`src/rtl/inter_pred_seq_if.sv`:
```
// inter_pred_seq_if: start/reference/handshake bundle between address logic, sequencer and reconstruction
interface inter_pred_seq_if #(
  parameter int MB_X_BITS = 7,
  parameter int MB_Y_BITS = 7,
  parameter int CNT_W     = 8
);
  logic                   start;
  logic [4:0]             blk4x4_counter;
  logic [MB_X_BITS+5:0]   ref_x;
  logic [MB_Y_BITS+5:0]   ref_y;
  logic                   ref_mem_ready;
  logic [CNT_W-1:0]       ref_nword_left;
  logic                   out_ready;
  logic                   out_valid;
  modport master (output start, blk4x4_counter, ref_x, ref_y, ref_mem_ready, ref_nword_left, out_ready,
                  input out_valid);
  modport slave (input start, blk4x4_counter, ref_x, ref_y, ref_mem_ready, ref_nword_left, out_ready,
                 output out_valid);
endinterface

```
`src/rtl/inter_pred_seq.sv`:
```
// inter_pred_seq: per-4x4 inter prediction load/calc sequencer; INTER_PRED_SEQ_WATCHDOG_EN adds a load-stall watchdog
module inter_pred_seq #(
  parameter int MB_X_BITS      = 7,
  parameter int MB_Y_BITS      = 7,
  parameter int CNT_W          = 8,
  parameter int LOAD_INT       = 5,
  parameter int LOAD_XFRAC     = 13,
  parameter int LOAD_YFRAC     = 10,
  parameter int LOAD_XYFRAC    = 28,
  parameter int LOAD_C_INT     = 5,
  parameter int LOAD_C_FRAC    = 11,
  parameter int CALC_LAT       = 3,
  parameter int NUM_CHROMA_BLK = 4,
  parameter int WDOG_CYCLES    = 255
) (
  input  logic               clk,
  input  logic               rst,
  input  logic               ena,
  input  logic               abort,
  inter_pred_seq_if.slave    bus,
  output logic               busy,
  output logic [2:0]         state,
  output logic [CNT_W-1:0]   counter,
  output logic               chroma_cb_sel,
  output logic               chroma_cr_sel,
  output logic [1:0]         frac_mode,
  output logic               err
);
  typedef enum logic [2:0] {IDLE = 3'd0, LOAD = 3'd1, CALC = 3'd2, DONE = 3'd3} state_e;
  state_e state_q, state_d;
  logic [CNT_W-1:0] cnt_q, cnt_d, pre;
  logic [1:0] fm_q, fm_d;
  logic ov_q, ov_d, cb_q, cb_d, cr_q, cr_d;
  logic luma, cb, xf, yf, load_end, hs, accept, unused_ref;
  assign unused_ref = ^{bus.ref_x[MB_X_BITS+5:3], bus.ref_y[MB_Y_BITS+5:3]};
  assign luma = bus.blk4x4_counter < 5'd16;
  assign cb = !luma && int'(bus.blk4x4_counter) < 16 + NUM_CHROMA_BLK;
  assign xf = luma ? |bus.ref_x[1:0] : |bus.ref_x[2:0];
  assign yf = luma ? |bus.ref_y[1:0] : |bus.ref_y[2:0];
  assign pre = luma ? (xf && yf ? CNT_W'(LOAD_XYFRAC) : xf ? CNT_W'(LOAD_XFRAC) :
                       yf ? CNT_W'(LOAD_YFRAC) : CNT_W'(LOAD_INT))
                    : (xf || yf ? CNT_W'(LOAD_C_FRAC) : CNT_W'(LOAD_C_INT));
  assign load_end = bus.ref_nword_left == '0;
  assign hs = ov_q && bus.out_ready;
  assign accept = bus.start && (state_q == IDLE || (state_q == DONE && hs));
`ifdef INTER_PRED_SEQ_WATCHDOG_EN
  localparam int WD_W = $clog2(WDOG_CYCLES + 1);
  logic [WD_W-1:0] wd_q, wd_d;
  logic err_q, err_d;
  assign err = err_q;
`else
  localparam int unused_wdog = WDOG_CYCLES;
  assign err = 1'b0;
`endif
  always_comb begin
    state_d = state_q;
    cnt_d = cnt_q;
    ov_d = ov_q;
    cb_d = cb_q;
    cr_d = cr_q;
    fm_d = fm_q;
    if (accept) begin
      state_d = LOAD;
      cnt_d = pre;
      ov_d = 1'b0;
      cb_d = cb;
      cr_d = !luma && !cb;
      fm_d = {yf, xf};
    end else begin
      case (state_q)
        LOAD: begin
          if (load_end) begin
            state_d = CALC;
            cnt_d = fm_q == 2'b00 ? '0 : CNT_W'(CALC_LAT);
          end else if (bus.ref_mem_ready && cnt_q != '0) cnt_d = cnt_q - 1'b1;
        end
        CALC: begin
          if (cnt_q != '0) cnt_d = cnt_q - 1'b1;
          else begin
            state_d = DONE;
            ov_d = 1'b1;
          end
        end
        DONE: begin
          if (hs) begin
            state_d = IDLE;
            ov_d = 1'b0;
          end
        end
        default: ;
      endcase
    end
`ifdef INTER_PRED_SEQ_WATCHDOG_EN
    err_d = err_q;
    wd_d = (state_q == LOAD && !bus.ref_mem_ready && !load_end) ? wd_q + 1'b1 : '0;
    if (wd_d == WD_W'(WDOG_CYCLES)) begin
      err_d = 1'b1;
      wd_d = '0;
      state_d = IDLE;
      cnt_d = '0;
    end
`endif
    if (abort) begin
      state_d = IDLE;
      cnt_d = '0;
      ov_d = 1'b0;
`ifdef INTER_PRED_SEQ_WATCHDOG_EN
      wd_d = '0;
`endif
    end
  end
  always_ff @(posedge clk) begin
    if (rst) begin
      state_q <= IDLE;
      cnt_q <= '0;
      ov_q <= 1'b0;
      cb_q <= 1'b0;
      cr_q <= 1'b0;
      fm_q <= 2'b00;
`ifdef INTER_PRED_SEQ_WATCHDOG_EN
      wd_q <= '0;
      err_q <= 1'b0;
`endif
    end else if (ena) begin
      state_q <= state_d;
      cnt_q <= cnt_d;
      ov_q <= ov_d;
      cb_q <= cb_d;
      cr_q <= cr_d;
      fm_q <= fm_d;
`ifdef INTER_PRED_SEQ_WATCHDOG_EN
      wd_q <= wd_d;
      err_q <= err_d;
`endif
    end
  end
  assign bus.out_valid = ov_q;
  assign busy = state_q != IDLE;
  assign state = state_q;
  assign counter = cnt_q;
  assign chroma_cb_sel = cb_q;
  assign chroma_cr_sel = cr_q;
  assign frac_mode = fm_q;
endmodule

```
`src/flat_wrapper.sv`:
```
// flat-port wrapper written by rule: the top's interface ports become plain ports
module inter_pred_seq_flat 
#(
  parameter int MB_X_BITS      = 7,
  parameter int MB_Y_BITS      = 7,
  parameter int CNT_W          = 8,
  parameter int LOAD_INT       = 5,
  parameter int LOAD_XFRAC     = 13,
  parameter int LOAD_YFRAC     = 10,
  parameter int LOAD_XYFRAC    = 28,
  parameter int LOAD_C_INT     = 5,
  parameter int LOAD_C_FRAC    = 11,
  parameter int CALC_LAT       = 3,
  parameter int NUM_CHROMA_BLK = 4,
  parameter int WDOG_CYCLES    = 255
)
  (clk, rst, ena, abort, busy, state, counter, chroma_cb_sel, chroma_cr_sel, frac_mode, err, bus_start, bus_blk4x4_counter, bus_ref_x, bus_ref_y, bus_ref_mem_ready, bus_ref_nword_left, bus_out_ready, bus_out_valid);
  inter_pred_seq_if #(.MB_X_BITS(MB_X_BITS), .MB_Y_BITS(MB_Y_BITS), .CNT_W(CNT_W)) bus_i ();
  input  logic clk;
  input  logic rst;
  input  logic ena;
  input  logic abort;
  output logic busy;
  output logic [2:0] state;
  output logic [CNT_W-1:0] counter;
  output logic chroma_cb_sel;
  output logic chroma_cr_sel;
  output logic [1:0] frac_mode;
  output logic err;
  input wire logic [$bits(bus_i.start)-1:0] bus_start;
  input wire logic [$bits(bus_i.blk4x4_counter)-1:0] bus_blk4x4_counter;
  input wire logic [$bits(bus_i.ref_x)-1:0] bus_ref_x;
  input wire logic [$bits(bus_i.ref_y)-1:0] bus_ref_y;
  input wire logic [$bits(bus_i.ref_mem_ready)-1:0] bus_ref_mem_ready;
  input wire logic [$bits(bus_i.ref_nword_left)-1:0] bus_ref_nword_left;
  input wire logic [$bits(bus_i.out_ready)-1:0] bus_out_ready;
  output wire logic [$bits(bus_i.out_valid)-1:0] bus_out_valid;
  assign bus_i.start = bus_start;
  assign bus_i.blk4x4_counter = bus_blk4x4_counter;
  assign bus_i.ref_x = bus_ref_x;
  assign bus_i.ref_y = bus_ref_y;
  assign bus_i.ref_mem_ready = bus_ref_mem_ready;
  assign bus_i.ref_nword_left = bus_ref_nword_left;
  assign bus_i.out_ready = bus_out_ready;
  assign bus_out_valid = bus_i.out_valid;
  inter_pred_seq #(.MB_X_BITS(MB_X_BITS), .MB_Y_BITS(MB_Y_BITS), .CNT_W(CNT_W), .LOAD_INT(LOAD_INT), .LOAD_XFRAC(LOAD_XFRAC), .LOAD_YFRAC(LOAD_YFRAC), .LOAD_XYFRAC(LOAD_XYFRAC), .LOAD_C_INT(LOAD_C_INT), .LOAD_C_FRAC(LOAD_C_FRAC), .CALC_LAT(CALC_LAT), .NUM_CHROMA_BLK(NUM_CHROMA_BLK), .WDOG_CYCLES(WDOG_CYCLES)) u_core (.clk(clk), .rst(rst), .ena(ena), .abort(abort), .bus(bus_i), .busy(busy), .state(state), .counter(counter), .chroma_cb_sel(chroma_cb_sel), .chroma_cr_sel(chroma_cr_sel), .frac_mode(frac_mode), .err(err));
endmodule
```
`config.mk`:
```
export PLATFORM = asap7
export DESIGN_NAME = inter_pred_seq_flat
export DESIGN_NICKNAME = d
export VERILOG_FILES = /design/src/rtl/inter_pred_seq_if.sv /design/src/rtl/inter_pred_seq.sv /design/src/flat_wrapper.sv
export SDC_FILE = /design/constraint.sdc
export NUM_CORES = 1
export LEC_CHECK = 0
export BUFFER_PORTS_ARGS = -buffer_cell BUFx4_ASAP7_75t_R
export CORE_ASPECT_RATIO = 0.7
export CORE_MARGIN = 1.5
export CORE_UTILIZATION = 30
export CORNER = WC
export CTS_CLUSTER_SIZE = 8
export DETAILED_ROUTE_END_ITERATION = 16
export GPL_TIMING_DRIVEN = 0
export PLACE_DENSITY_LB_ADDON = 0.3
export SKIP_LAST_GASP = 1
export SLEW_MARGIN = 10
export SYNTH_ARGS = -nofsm -noshare
export SYNTH_HDL_FRONTEND = slang
export SYNTH_SLANG_ARGS = --single-unit
export TNS_END_PERCENT = 10
```
`constraint.sdc`:
```
# times in ps, capacitances in fF
create_clock -name clk -period 870 [get_ports clk]
set_clock_uncertainty 10 [all_clocks]
set_input_delay 174 -clock clk [delete_from_list [all_inputs] [get_ports clk]]
set_output_delay 174 -clock clk [all_outputs]
set_load 1 [all_outputs]
```
`asap7_excerpts/config.mk`:
```
# Excerpt of asap7/config.mk
# A value set with ?= is a default, which the design's own settings replace.
export DONT_USE_CELLS          = *x1p*_ASAP7* *xp*_ASAP7*
export DONT_USE_CELLS          += SDF* ICG*
export IO_PLACER_H             ?= M4
export IO_PLACER_V             ?= M5
export PLACE_DENSITY ?= 0.60
export MIN_ROUTING_LAYER       ?= M2
export MIN_CLK_ROUTING_LAYER   ?= M4
export MAX_ROUTING_LAYER       ?= M7
```
`asap7_excerpts/tech.lef`:
```
# Excerpt of asap7/lef/asap7_tech_1x_201209.lef
LAYER M2
  TYPE ROUTING ;
  DIRECTION HORIZONTAL ;
  WIDTH 0.018 ;
  PITCH 0.045 0.036 ;
END M2
LAYER M3
  TYPE ROUTING ;
  DIRECTION VERTICAL ;
  PITCH 0.036 ;
  WIDTH 0.018 ;
END M3
LAYER M4
  TYPE ROUTING ;
  DIRECTION HORIZONTAL ;
  PITCH 0.048 ;
  WIDTH 0.024 ;
END M4
LAYER M5
  TYPE ROUTING ;
  DIRECTION VERTICAL ;
  PITCH 0.048 ;
  WIDTH 0.024 ;
END M5
LAYER M6
  TYPE ROUTING ;
  DIRECTION HORIZONTAL ;
  PITCH 0.064 ;
  WIDTH 0.032 ;
END M6
LAYER M7
  TYPE ROUTING ;
  DIRECTION VERTICAL ;
  PITCH 0.064 ;
  WIDTH 0.032 ;
  TYPE ROUTING ;
  DIRECTION VERTICAL ;
END M7
# Excerpt of asap7/lef/asap7sc7p5t_28_R_1x_220121a.lef
SITE asap7sc7p5t
  CLASS CORE ;
  SIZE 0.054 BY 0.270 ;
END asap7sc7p5t
```
`asap7_excerpts/setRC.tcl`:
```
# Excerpt of asap7/setRC.tcl
# kohm/um and fF/um, for estimates until the routed wires are extracted.
set_layer_rc -layer M2 -resistance 4.62311E-02 -capacitance 1.84542E-01
set_layer_rc -layer M3 -resistance 3.63251E-02 -capacitance 1.53955E-01
set_layer_rc -layer M4 -resistance 2.03083E-02 -capacitance 1.89434E-01
set_layer_rc -layer M5 -resistance 1.93005E-02 -capacitance 1.71593E-01
set_layer_rc -layer M6 -resistance 1.18619E-02 -capacitance 1.76146E-01
set_layer_rc -layer M7 -resistance 1.25311E-02 -capacitance 1.47030E-01
set_wire_rc -signal -resistance 3.23151E-02 -capacitance 1.73323E-01
set_wire_rc -clock -resistance 5.13971E-02 -capacitance 1.44549E-01
```
`asap7_excerpts/cells.lib`:
```
/* An excerpt, not the whole library; the values are those that the flow read. It holds, for a
   selection of cell families, the type with the most instances after synthesis of the first run. It
   also covers part of the worst setup path after synthesis of the first run. Delay tables are given
   for some arcs of that path, cut to the rows and columns near its slews and loads. Where several
   tables fit an arc's edges, the slowest sets its delay; tables that set no delay on this path are
   left out. All files have the units and conditions of the first. Other cells, attributes and
   tables are omitted. */
/* asap7/lib/NLDM/asap7sc7p5t_AO_RVT_SS_nldm_211120.lib.gz */
library (asap7sc7p5t_AO_RVT_SS_nldm_211120) {
  delay_model : table_lookup;
  capacitive_load_unit (1,ff);
  leakage_power_unit : "1pW";
  time_unit : "1ps";
  voltage_unit : "1V";
  nom_temperature : 100;
  nom_voltage : 0.63;
  operating_conditions (PVT_0P63V_100C) {
    process : 1;
    temperature : 100;
    voltage : 0.63;
  }
  lu_table_template (delay_template_7x7_x1) {
    variable_1 : input_net_transition;
    variable_2 : total_output_net_capacitance;
  }
  cell (AOI221x1_ASAP7_75t_R) {
    area : 0.20412;
    pin (Y) {
      direction : output;
      function : "(!A1 * !B1 * !C) + (!A1 * !B2 * !C) + (!A2 * !B1 * !C) + (!A2 * !B2 * !C)";
      timing () {
        related_pin : "B1";
        timing_sense : negative_unate;
        timing_type : combinational;
        when : "(A1 * !A2 * B2 * !C)";
        cell_rise (delay_template_7x7_x1) {
          index_1 ("5, 10, 20, 40");
          index_2 ("2.88, 5.76");
          values ( \
            "40.0854, 67.3598", \
            "41.4321, 68.7328", \
            "43.8087, 71.1781", \
            "48.4368, 75.8999" \
          );
        }
      }
    }
    pin (A1) {
      direction : input;
      capacitance : 0.820883;
    }
    pin (A2) {
      direction : input;
      capacitance : 0.775728;
    }
    pin (B1) {
      direction : input;
      capacitance : 0.822134;
    }
    pin (B2) {
      direction : input;
      capacitance : 0.782233;
    }
    pin (C) {
      direction : input;
      capacitance : 0.816621;
    }
  }
}
/* asap7/lib/NLDM/asap7sc7p5t_INVBUF_RVT_SS_nldm_220122.lib.gz */
library (asap7sc7p5t_INVBUF_RVT_SS_nldm_211120) {
  lu_table_template (delay_template_7x7_x1) {
    variable_1 : input_net_transition;
    variable_2 : total_output_net_capacitance;
  }
  cell (BUFx2_ASAP7_75t_R) {
    area : 0.0729;
    pin (Y) {
      direction : output;
      function : "A";
      timing () {
        related_pin : "A";
        timing_sense : positive_unate;
        timing_type : combinational;
        cell_rise (delay_template_7x7_x1) {
          index_1 ("5, 10, 20");
          index_2 ("5.76, 11.52");
          values ( \
            "39.3654, 58.0474", \
            "41.1868, 59.9505", \
            "44.8399, 63.53" \
          );
        }
      }
    }
    pin (A) {
      direction : input;
      capacitance : 0.5065;
    }
  }
  cell (BUFx3_ASAP7_75t_R) {
    area : 0.08748;
    pin (Y) {
      direction : output;
      function : "A";
      timing () {
        related_pin : "A";
        timing_sense : positive_unate;
        timing_type : combinational;
        cell_rise (delay_template_7x7_x1) {
          index_1 ("20, 40");
          index_2 ("1.44, 2.88");
          values ( \
            "27.1431, 30.8771", \
            "33.8486, 37.6256" \
          );
        }
      }
    }
    pin (A) {
      direction : input;
      capacitance : 0.587707;
    }
  }
  cell (BUFx6f_ASAP7_75t_R) {
    area : 0.1458;
    pin (Y) {
      direction : output;
      function : "A";
      timing () {
        related_pin : "A";
        timing_sense : positive_unate;
        timing_type : combinational;
        cell_rise (delay_template_7x7_x1) {
          index_1 ("80, 160");
          index_2 ("5.76, 11.52, 23.04");
          values ( \
            "45.89, 52.7456, 65.4894", \
            "59.2984, 66.3618, 79.146" \
          );
        }
      }
    }
    pin (A) {
      direction : input;
      capacitance : 1.11924;
    }
  }
  cell (INVx1_ASAP7_75t_R) {
    area : 0.04374;
    leakage_power () {
      value : 707.158;
    }
    pin (Y) {
      direction : output;
      function : "!A";
    }
    pin (A) {
      direction : input;
      capacitance : 0.578766;
    }
  }
}
/* asap7/lib/NLDM/asap7sc7p5t_OA_RVT_SS_nldm_211120.lib.gz */
library (asap7sc7p5t_OA_RVT_SS_nldm_211120) {
  lu_table_template (delay_template_7x7_x1) {
    variable_1 : input_net_transition;
    variable_2 : total_output_net_capacitance;
  }
  cell (OA211x2_ASAP7_75t_R) {
    area : 0.11664;
    pin (Y) {
      direction : output;
      function : "(A1 * B * C) + (A2 * B * C)";
      timing () {
        related_pin : "B";
        timing_sense : positive_unate;
        timing_type : combinational;
        when : "(A1 * A2 * C)";
        cell_fall (delay_template_7x7_x1) {
          index_1 ("10, 20");
          index_2 ("1.44, 2.88");
          values ( \
            "54.3689, 60.5942", \
            "57.5715, 63.7942" \
          );
        }
      }
    }
    pin (A1) {
      direction : input;
      capacitance : 0.452518;
    }
    pin (A2) {
      direction : input;
      capacitance : 0.481403;
    }
    pin (B) {
      direction : input;
      capacitance : 0.364942;
    }
    pin (C) {
      direction : input;
      capacitance : 0.375156;
    }
  }
}
/* asap7/lib/NLDM/asap7sc7p5t_SEQ_RVT_SS_nldm_220123.lib */
library (asap7sc7p5t_SEQ_RVT_SS_nldm_220123) {
  cell (DFFHQNx1_ASAP7_75t_R) {
    area : 0.2916;
    leakage_power () {
      value : 3148.24;
    }
    pin (QN) {
      direction : output;
      function : "IQN";
    }
    pin (CLK) {
      direction : input;
      capacitance : 0.446638;
    }
    pin (D) {
      direction : input;
      capacitance : 0.524726;
    }
    ff (IQN,IQNN) {
      clocked_on : "CLK";
      next_state : "!D";
    }
  }
}
/* asap7/lib/NLDM/asap7sc7p5t_SIMPLE_RVT_SS_nldm_211120.lib.gz */
library (asap7sc7p5t_SIMPLE_RVT_SS_nldm_211120) {
  lu_table_template (delay_template_7x7_x1) {
    variable_1 : input_net_transition;
    variable_2 : total_output_net_capacitance;
  }
  cell (NOR2x1_ASAP7_75t_R) {
    area : 0.08748;
    leakage_power () {
      value : 1352.53;
    }
    pin (Y) {
      direction : output;
      function : "(!A * !B)";
      timing () {
        related_pin : "B";
        timing_sense : negative_unate;
        timing_type : combinational;
        cell_fall (delay_template_7x7_x1) {
          index_1 ("40, 80, 160");
          index_2 ("0.72, 1.44");
          values ( \
            "20.5977, 25.8017", \
            "27.8939, 35.2207", \
            "38.4387, 48.4326" \
          );
        }
      }
    }
    pin (A) {
      direction : input;
      capacitance : 0.940205;
    }
    pin (B) {
      direction : input;
      capacitance : 0.955654;
    }
  }
}
```
* Use of the excerpt's cells after synthesis of the first run
Instances and area:
- INVx1 | count 21, total area 0.919 sq um
- DFFHQNx1 | count 15, total area 4.374 sq um
- NOR2x1 | count 10, total area 0.875 sq um
- BUFx2 | count 6, total area 0.437 sq um
- OA211x2 | count 3, total area 0.350 sq um
- BUFx3 | count 2, total area 0.175 sq um
- AOI221x1 | count 1, total area 0.204 sq um
- BUFx6f | count 1, total area 0.146 sq um
- types not in the excerpt (24) | count 83, total area 9.404 sq um
- total | count 142, total area 16.884 sq um

* Slew, load and delay along the worst setup path after synthesis of the first run
Ideal clock, no wire load.
Launch: path kind input port to flip-flop, input arrival 174.0 ps
Arc by arc:
- BUFx2 | pins A->Y, edges rise->rise, input slew 0.0 ps, fanout 9, load 6.86 fF, cell delay 41.1 ps
- NOR2x1 | pins B->Y, edges rise->fall, input slew 54.0 ps, fanout 1, load 0.36 fF, cell delay 20.2 ps
- OA211x2 | pins B->Y, edges fall->fall, input slew 19.0 ps, fanout 2, load 1.00 fF, cell delay 55.4 ps
- AO21x2 | pins A2->Y, edges fall->fall, input slew 22.3 ps, fanout 2, load 1.31 fF, cell delay 40.0 ps
- AOI221x1 | pins B1->Y, edges fall->rise, input slew 17.3 ps, fanout 5, load 5.11 fF, cell delay 64.3 ps
- BUFx6f | pins A->Y, edges rise->rise, input slew 120.4 ps, fanout 10, load 8.10 fF, cell delay 55.5 ps
- AO32x1 | pins A2->Y, edges rise->rise, input slew 28.8 ps, fanout 1, load 0.59 fF, cell delay 37.7 ps
- BUFx3 | pins A->Y, edges rise->rise, input slew 20.0 ps, fanout 1, load 0.52 fF, cell delay 24.8 ps
End of the path: arrival time 512.9 ps, required time 832.7 ps, slack 319.8 ps

==> results.md, run 1 <==
• DFFHQNx1 — ys flop type
• 1 — H-tree depth reported by CTS
• 1.76 µm — average wire per cell in the routed design
• 2 — deepest clock path buffer count
• built — clock tree from TritonCTS
• 0 ps — Final TNS setup
• 0.800 mV — maximum VDD drop
• 0 — DRC Markers
• 9.28 µm — die outline height
• 0.0332 mW — Int Pwr
• u_core.counter[1]$_SDFFE_PP0P_ — Reg2Reg Capture Point
• 0 — max-slew violation count
• u_core.counter[4]$_SDFFE_PP0P_ — termination of the worst setup path
• 355 ps — worst-case register-to-register setup slack
• 38 — count of input and output buffers
• 64 — # IOs
• 648 µm — global-route wire length before repair
• 22.4 µm² — Design Area, Final
• u_core.counter[1]$_SDFFE_PP0P_ — FF-to-FF Start
• 232 — nets
• BUFx2 — root cell of the clock tree
• 7 — worst reg-to-reg path cell count
• 22 — count of standard-cell rows
• flop to flop — Hold WC Path Type
• DFFHQNx1 — most area-hungry cell type in the Yosys netlist
• 67.7 ps — final worst hold slack
• flop — Critical Path End Type
• 1 — Synth Warn #
• 22.1 µm² — total cell area at the placement stage
• 6.19 — detail-routed via count per cell
• 1.88 GHz — highest clock rate
• 136 ps — transition time of the tightest slew-check pin
• 0.613 — share of the clock period used by the worst path after layout
• 1418 — number of vias in the routed layout
• 11 — largest net degree at the start of global routing
• 52.9 µm² — standard cell core area
• 0.0453 — gr usage total
• 10.7 µm² — area used by multi-input combinational logic
• 0.505 — GPL Wtd Cong
• bus_ref_nword_left[1] — Critical path origin
• 15 — flops & latches, synth
• 0 — antenna diode count
• 0.319 — initial core utilization
• 0.259 — share of the yosys chip area belonging to registers
• 0 — number of hold violations in the final report
• 1353 — via count of the first global-routing pass
• 65 ps — worst-skew pair later-pin latency
• primary input — Worst Setup Start Kind
• 0.440 — combinational fraction of design power
• 3 — TritonCTS buffer count
• 0.326 — sw frac
• 533 ps — time the final worst path needs with I/O delays and setup
• 0 — Setup Buffers After CTS
• completed — status
• 0.178 — Clk pwr share
• 334 µm — dpl hpwl
• 32 — synth unique cells
• 0 — share of async-settable or async-resettable flops after synthesis
• 4.37 µm² — Seq. cell area
• 3 — number of detailed-route iterations in the first pass
• 402 µm — routed wire length
• 0 — maximum capacitance violations
• false — setup repair after global routing missed its margin
• 0.423 — Final Util
• 41 ps — Clock Pin Slew Worst Setup and Hold Paths
• 0.119 µm² — synthesized area per cell
• 0.382 — fraction of power consumed by sequential logic
• 0 — remaining antenna violation count
• 0.438 — layout cell share with drive strength beyond 1
• 111 µm² — DIE AREA
• 32.6% — area growth from synthesis to final layout
• 0 — final number of setup-violating endpoints
• DFFHQNx1 26%, OAI21x1 5.5%, INVx1 5.4% — synth top area cells
• 12.0 µm — overall die width
• primary input to flop — type of the worst setup path
• 289 — Layout fillers
• 0.0162 mW — switching pwr
• 0 — CTS Hold Buffers Added
• 291 nW — total leakage power
• 0 — post-CTS sizing
• 568 ps — Critical Path AT
• 0.576 — relative max-transition margin
• 142 — cell count after synthesis
• 15 — total number of clock tree sinks
• 905 ps — Critical Path RT
• 2220 nW/µm² — power density cells
• 16.9 µm² — post-synth design cell area
• 10 — maximum net fanout on the critical path
• 0 — final global-route overflow total
• 0.259 — share of Yosys cell area claimed by the top area cell type
• 45 — Detailed Route Iter0 Violations
## state kept, by name (all words and copies together) (netlist names)
| signal | flops |
|---|---|
| u_core.counter | 8 |
| u_core.bus.out_valid | 1 |
| u_core.chroma_cr_sel | 1 |
| u_core.frac_mode | 2 |
| u_core.state | 2 |
| u_core.chroma_cb_sel | 1 |
## power groups by stage
stage	registers, mW	clock network (mW)	logic, mW
detailed placement	0.0197	0	0.0219
finish	0.0190	0.00886	0.0219
CTS	0.0190	0.00902	0.0219
global placement	0.0197	0	0.0218
global route	0.0191	0.00965	0.0229
floorplan	0.0195	0	0.0157
## metal layers
layer / global-route usage / wire length, µm / vias to the layer above
M4: 0.0218 / 37 / 22
M2: 0.117 / 188 / 739
M3: 0.0716 / 157 / 74
M5: 0.0134 / 18 / 0
M6: 0 / 0 / 0
M1: - / - / 583
M7: 0 / 0 / -
## area by class of cell
cell class                      instances  share of cell area
Multi-Input combinational cell         95               0.479
Sequential cell                        15               0.195
Timing Repair Buffer                   38               0.173
Tap cell                               44              0.0573
Inverter                               22              0.0436
Buffer                                  9              0.0339
Clock buffer                            4              0.0130
Tie cell                                2             0.00391
## worst max-delay path, cell delays in order
cell and delay (ps):
BUFx4 34, OR4x1 67, OA211x2 56, AO21x2 41, AOI221x1 69, BUFx6f 60, AO32x1 40, BUFx3 25
## cell families (layout without fill, tap and decap cells)
family	count (synthesis)	after routing	share of synthesized area
buf+inv	31	73	0.103
flops	15	15	0.259
simple gates	47	47	0.269
compound gates	46	46	0.347
other cells	1	2	0.00259
xor+xnor	2	2	0.0190
## worst min path at each step
stage / from / endpoint / slack (ps) / cells past startpoint
after floorplan: u_core.bus.out_valid$_SDFFE_PP0P_ / u_core.bus.out_valid$_SDFFE_PP0P_ / 66 / 1
after global placement: u_core.bus.out_valid$_SDFFE_PP0P_ / u_core.bus.out_valid$_SDFFE_PP0P_ / 68 / 1
final: u_core.bus.out_valid$_SDFFE_PP0P_ / u_core.bus.out_valid$_SDFFE_PP0P_ / 68 / 1
after global routing: u_core.bus.out_valid$_SDFFE_PP0P_ / u_core.bus.out_valid$_SDFFE_PP0P_ / 74 / 1
after CTS: u_core.bus.out_valid$_SDFFE_PP0P_ / u_core.bus.out_valid$_SDFFE_PP0P_ / 69 / 1
after detailed placement: u_core.bus.out_valid$_SDFFE_PP0P_ / u_core.bus.out_valid$_SDFFE_PP0P_ / 69 / 1
## layout by cell type, fill, tap and decap left out, types with 2 or more instances in the layout
cell type  count
BUFx4         38
INVx1         21
DFFHQNx1      15
BUFx2         10
NOR2x1        10
AND3x1         9
AND2x2         8
OAI21x1        8
AO21x1         7
NAND2x1        5
AOI21x1        5
OA21x2         5
AO32x1         5
OR3x1          4
AOI211x1       4
AO31x2         3
OR4x1          3
OA211x2        3
OR2x2          3
AO221x1        2
BUFx3          2
AO33x2         2
NOR3x1         2
TIELOx1        2
## cells in the mapped netlist (2+ instances only)
cell      instances
AND2x2            8
AND3x1            9
AO21x1            7
AO221x1           2
AO31x2            3
AO32x1            5
AO33x2            2
AOI211x1          4
AOI21x1           5
BUFx2             6
BUFx3             2
DFFHQNx1         15
INVx1            21
NAND2x1           5
NOR2x1           10
NOR3x1            2
OA211x2           3
OA21x2            5
OAI21x1           8
OR2x2             3
OR3x1             4
OR4x1             3
## stage by stage
stage               setup slack (ps)  total power [mW]  instances
finish                           337            0.0497        229
global route                     328            0.0516        229
CTS                              338            0.0499        229
detailed placement               264            0.0415        225
global placement                 263            0.0415        225
floorplan                        320            0.0352        143
Power figures use the tool's default switching activity.
==> run 2, diff against run 1 <==
clock period = 520 ps   (was 870 ps; I/O delays follow)
==> run 2 against run 1 <==
Sequential share of layout area is 0.14 points lower. Power rose by 68%. Final cell count up 0.87%. Register-to-register slack worse by 330 ps. Global-route usage is the same. Via count down 0.56%. Critical endpoint unchanged. Highest routed layer unchanged.
==> results.md, run 2 (same netlist as run 1, synthesis figures left out) <==
• 11 — largest net degree at the start of global routing
• BUFx3 — cell type with the highest occurrence count on the critical path
• 2 — deepest clock path buffer count
• 66.1 ps — final worst hold slack
• flop — Critical Path End Type
• 35 µm — M4 layer wire length in the routed design
• 113 ps — Slowest Stage Delay on Critical Path
• 1 — H-tree depth reported by CTS
• 12.0 µm — overall die width
• 0.444 — layout cell share with drive strength beyond 1
• 0 — antenna diode count
• completed — status
• BUFx2 — root cell of the clock tree
• 1410 — number of vias in the routed layout
• 22 — count of standard-cell rows
• 33.5% — area growth from synthesis to final layout
• 89.1 ps — transition time of the tightest slew-check pin
• 156 µm — WL M3
• 491 ps — time the final worst path needs with I/O delays and setup
• 15 — total number of clock tree sinks
• 294 nW — total leakage power
• 66 ps — worst-skew pair later-pin latency
• AND4x2, AND5x2, AO21x2, AOI221x1, BUFx3, OAI21x1, AO32x1, BUFx3 — cells along the critical path
• 527 ps — Critical Path AT
• u_core.counter[1]$_SDFFE_PP0P_ — FF-to-FF Start
• 234 — nets
• 0 — CTS Hold Buffers Added
• 0 — final global-route overflow total
• 0.0453 — gr usage total
• 9.28 µm — die outline height
• 29 ps — worst-case register-to-register setup slack
• 4.37 µm² — Seq. cell area
• 0 — remaining antenna violation count
• u_core.counter[4]$_SDFFE_PP0P_ — Reg2Reg Capture Point
• 0 — number of hold violations in the final report
• 111 µm² — DIE AREA
• 3700 nW/µm² — power density cells
• 38 x BUFx4, 21 x INVx1, 15 x DFFHQNx1 — commonest cells after routing, fill and taps aside
• 3 — TritonCTS buffer count
• primary input to flop — Hold WC Path Type
• 2.04 GHz — highest clock rate
• 3 — number of detailed-route iterations in the first pass
• 46 ps — Clock Pin Slew Worst Setup and Hold Paths
• bus_blk4x4_counter[3] — start point of the worst min-delay path
• 0.426 — Final Util
• 291 — Layout fillers
• 187 µm — wl on M2
• 0 — max-slew violation count
• built — clock tree from TritonCTS
• 556 ps — Critical Path RT
• 6.10 — detail-routed via count per cell
• M5 — top routing layer in use
• u_core.chroma_cb_sel$_SDFFE_PP0P_ — Min-Delay Endpoint
• false — setup repair after global routing missed its margin
• 52.9 µm² — standard cell core area
• 399 µm — routed wire length
• 6 — maximum net fanout on the critical path
• flop to flop — type of the worst setup path
• 45 — Detailed Route Iter0 Violations
• 1353 — via count of the first global-routing pass
• 64 — # IOs
• 0.505 — GPL Wtd Cong
• 231 — final std cells w/o fill
• 28.9 ps — Setup WS post-layout
• 334 µm — dpl hpwl
• 0 — DRC Markers
• 10.7 µm² — area used by multi-input combinational logic
• -15.6 ps — pre-CTS setup slack
• 225 — Cells after DPL
• 22.1 µm² — total cell area at the placement stage
• 3 — number of cells on the worst hold path
• BUFx4 — most common cell after layout, fill and taps aside
• 1.73 µm — average wire per cell in the routed design
• 0.319 — initial core utilization
• 0 — maximum capacitance violations
• 0 — final number of setup-violating endpoints
• 38 — count of input and output buffers
• DFFHQNx1 — worst-path cell with the longest stage delay
• 1.29 mV — maximum VDD drop
• 22.5 µm² — Design Area, Final
• 648 µm — global-route wire length before repair
• flop — Worst Setup Start Kind
• 0 — post-CTS sizing
• 0.721 — relative max-transition margin
• 8 — Largest register FFs
• 0.945 — share of the clock period used by the worst path after layout
• 8 — worst reg-to-reg path cell count
run 2: cell types whose count changed in the layout (fill, tap and decap cells not counted), sizes merged:
cell,previous run,this run
BUF,51,53
run 2: critical path, delay by kind of cell (launching register included):
family	cells	cell delay [ps]
buffers and inverters	2	76
and+or+nand+nor	2	149
DFF	1	113
AOI/OAI and AO/OA	4	122
run 2: power by group:
group | internal [mW] | leakage (nW) | switching [mW]
combinational | 0.0201 | 250 | 0.0164
clock | 0.00608 | 3.77 | 0.00887
sequential | 0.0297 | 39.7 | 0.00201
run 2: metrics by stage:
stage          TNS (ps)  power [mW]
2_1_floorplan         0      0.0587
3_3_place_gp      -25.3      0.0692
3_5_place_dp      -19.8      0.0693
4_1_cts               0      0.0833
5_1_grt               0      0.0867
6_report              0      0.0834
run 2: worst max path at each step:
stage,cells past startpoint,slack [ps],start,to
after floorplan,7,36,u_core.counter[0]$_SDFFE_PP0P_,u_core.counter[1]$_SDFFE_PP0P_
after global placement,8,-17,bus_ref_nword_left[1],u_core.counter[4]$_SDFFE_PP0P_
after detailed placement,8,-16,bus_ref_nword_left[1],u_core.counter[4]$_SDFFE_PP0P_
after CTS,7,8,u_core.counter[1]$_SDFFE_PP0P_,u_core.counter[1]$_SDFFE_PP0P_
after global routing,8,15,u_core.counter[1]$_SDFFE_PP0P_,u_core.counter[4]$_SDFFE_PP0P_
final,8,29,u_core.counter[1]$_SDFFE_PP0P_,u_core.counter[4]$_SDFFE_PP0P_
run 2: cell type report:
class / count / share of cell area
Sequential cell: 15 / 0.194
Tap cell: 44 / 0.0569
Tie cell: 2 / 0.00388
Clock buffer: 4 / 0.0129
Buffer: 9 / 0.0336
Timing Repair Buffer: 40 / 0.179
Inverter: 22 / 0.0433
Multi-Input combinational cell: 95 / 0.476
run 2: metal layers:
layer	vias to the layer above	global-route usage
M7	-	0
M6	0	0
M5	0	0.0134
M4	24	0.0218
M3	66	0.0716
M2	733	0.117
M1	587	-
run 2: repair_timing:
item,4_1_cts,5_1_grt
setup endpoints to repair,0,4
setup buffers,0,2
endpoints found under the hold margin,0,0
==> run 3, diff against run 2 <==
--- a/config.mk
+++ b/config.mk
@@ -15,4 +15,5 @@
 export GPL_TIMING_DRIVEN = 0
 export PLACE_DENSITY_LB_ADDON = 0.3
+export RECOVER_POWER = 50
 export SKIP_LAST_GASP = 1
 export SLEW_MARGIN = 10
--- a/constraint.sdc
+++ b/constraint.sdc
@@ -4,3 +4,3 @@
 set_input_delay 104 -clock clk [delete_from_list [all_inputs] [get_ports clk]]
 set_output_delay 104 -clock clk [all_outputs]
-set_load 1 [all_outputs]
+set_load 5 [all_outputs]
==> run 3 against run 2 <==
Sequential power hardly changed. Die area stayed put. Critical path depth stayed put. Hold slack stayed put. Register-to-register slack hardly changed. Combinational power is 10% higher. First-iteration DRC count stayed put. Global-route usage stayed put. Fmax stayed put. Final cell count stayed put. Critical endpoint unchanged. Highest routed layer unchanged.
==> results.md, run 3 (same netlist as run 1, synthesis figures left out) <==
• 46 ps — Clock Pin Slew Worst Setup and Hold Paths
• 648 µm — global-route wire length before repair
• 0 — post-CTS sizing
• 52.9 µm² — standard cell core area
• 1410 — number of vias in the routed layout
• 187 µm — wl on M2
• 0.426 — Final Util
• BUFx4 — most common cell after layout, fill and taps aside
• 0.945 — share of the clock period used by the worst path after layout
• 0 — maximum capacitance violations
• 1 — H-tree depth reported by CTS
• 556 ps — Critical Path RT
• 33.4% — area growth from synthesis to final layout
• 45 — Detailed Route Iter0 Violations
• 0.0453 — gr usage total
• 0 — final number of setup-violating endpoints
• 2.04 GHz — highest clock rate
• 234 — nets
• 0 — CTS Hold Buffers Added
• 12.0 µm — overall die width
• 399 µm — routed wire length
• 0.439 — layout cell share with drive strength beyond 1
• 38 x BUFx4, 22 x INVx1, 15 x DFFHQNx1 — commonest cells after routing, fill and taps aside
• 0 — number of hold violations in the final report
• 11 — largest net degree at the start of global routing
• 0 — max-slew violation count
• 527 ps — Critical Path AT
• 9.28 µm — die outline height
• 0.505 — GPL Wtd Cong
• 66 ps — worst-skew pair later-pin latency
• BUFx2 — root cell of the clock tree
• 334 µm — dpl hpwl
• 15 — total number of clock tree sinks
• 0 — remaining antenna violation count
• primary input to flop — Hold WC Path Type
• 0 — Setup Buffers After CTS
• 0.721 — relative max-transition margin
• 3 — TritonCTS buffer count
• 0 — final global-route overflow total
• 293 nW — total leakage power
• 292 — Layout fillers
• 89.1 ps — transition time of the tightest slew-check pin
• 64 — # IOs
• 1.73 µm — average wire per cell in the routed design
• 8 — Largest register FFs
• false — setup repair after global routing missed its margin
• 2 — deepest clock path buffer count
• 1.30 mV — maximum VDD drop
• 38 — count of input and output buffers
• 6 — maximum net fanout on the critical path
• completed — status
• 0.319 — initial core utilization
• 1353 — via count of the first global-routing pass
• 22 — count of standard-cell rows
• 0 — antenna diode count
• 0.0871 mW — Power, Total
• M5 — top routing layer in use
• 3 — number of detailed-route iterations in the first pass
• flop to flop — type of the worst setup path
• 156 µm — WL M3
• flop — Worst Setup Start Kind
• 0 — DRC Markers
• flop — Critical Path End Type
• 0 ps — Final TNS setup
• 35 µm — M4 layer wire length in the routed design
• 6.10 — detail-routed via count per cell
• built — clock tree from TritonCTS
• 3870 nW/µm² — power density cells
• 491 ps — time the final worst path needs with I/O delays and setup
• 111 µm² — DIE AREA
## run 3: cell types whose count changed in the layout (fill, tap and decap cells not counted)
cell / delta
INVx2: -1
INVx1: +1
## run 3: path summary, 6_finish.rpt
kind                                     start                                 to  slack, ps  depth (start not counted)
max             u_core.counter[1]$_SDFFE_PP0P_     u_core.counter[4]$_SDFFE_PP0P_         29                          8
min                      bus_blk4x4_counter[3]  u_core.chroma_cb_sel$_SDFFE_PP0P_         66                          3
max reg2reg     u_core.counter[1]$_SDFFE_PP0P_     u_core.counter[4]$_SDFFE_PP0P_         29                          8
min reg2reg  u_core.bus.out_valid$_SDFFE_PP0P_  u_core.bus.out_valid$_SDFFE_PP0P_         68                          1
## run 3: critical path, cell delays in order, from the launching register on
cell	delay [ps]
DFFHQNx1	113
AND4x2	82
AND5x2	67
AO21x2	30
AOI221x1	42
BUFx3	51
OAI21x1	12
AO32x1	38
BUFx3	25
## run 3: layout make-up
class / instances / area, µm² / share of cell area
tie cells: 2 / 0.0875 / 0.00388
multi-input cells: 95 / 10.7 / 0.476
clock buffers: 4 / 0.292 / 0.0129
plain buffers: 9 / 0.758 / 0.0337
well taps: 44 / 1.28 / 0.0570
inverters: 22 / 0.962 / 0.0427
repair buffers: 40 / 4.04 / 0.179
flip-flops and latches: 15 / 4.37 / 0.194
## run 3: layer usage
metal / track usage / vias to the layer above
M1: - / 587
M2: 0.117 / 733
M3: 0.0716 / 66
M4: 0.0218 / 24
M5: 0.0134 / 0
M6: 0 / 0
M7: 0 / -
## run 3: metrics by stage
| step | setup slack (ps) | hold slack (ps) | cell area, µm² | std cells |
|---|---|---|---|---|
| 5_1_grt | 15.0 | 65.3 | 22.5 | 231 |
| 6_report | 28.9 | 66.1 | 22.5 | 231 |
| 2_1_floorplan | 36.1 | 66.0 | 16.9 | 143 |
| 4_1_cts | 7.50 | 67.2 | 22.4 | 229 |
| 3_5_place_dp | -15.6 | 69.0 | 22.1 | 225 |
| 3_3_place_gp | -17.4 | 68.3 | 22.1 | 225 |
## run 3: report_power, final
group / switching, mW / leakage, nW / internal [mW]
registers: 0.00201 / 39.7 / 0.0297
clock network: 0.00887 / 3.77 / 0.00608
logic: 0.0200 / 250 / 0.0202
total: 0.0309 / 293 / 0.0559
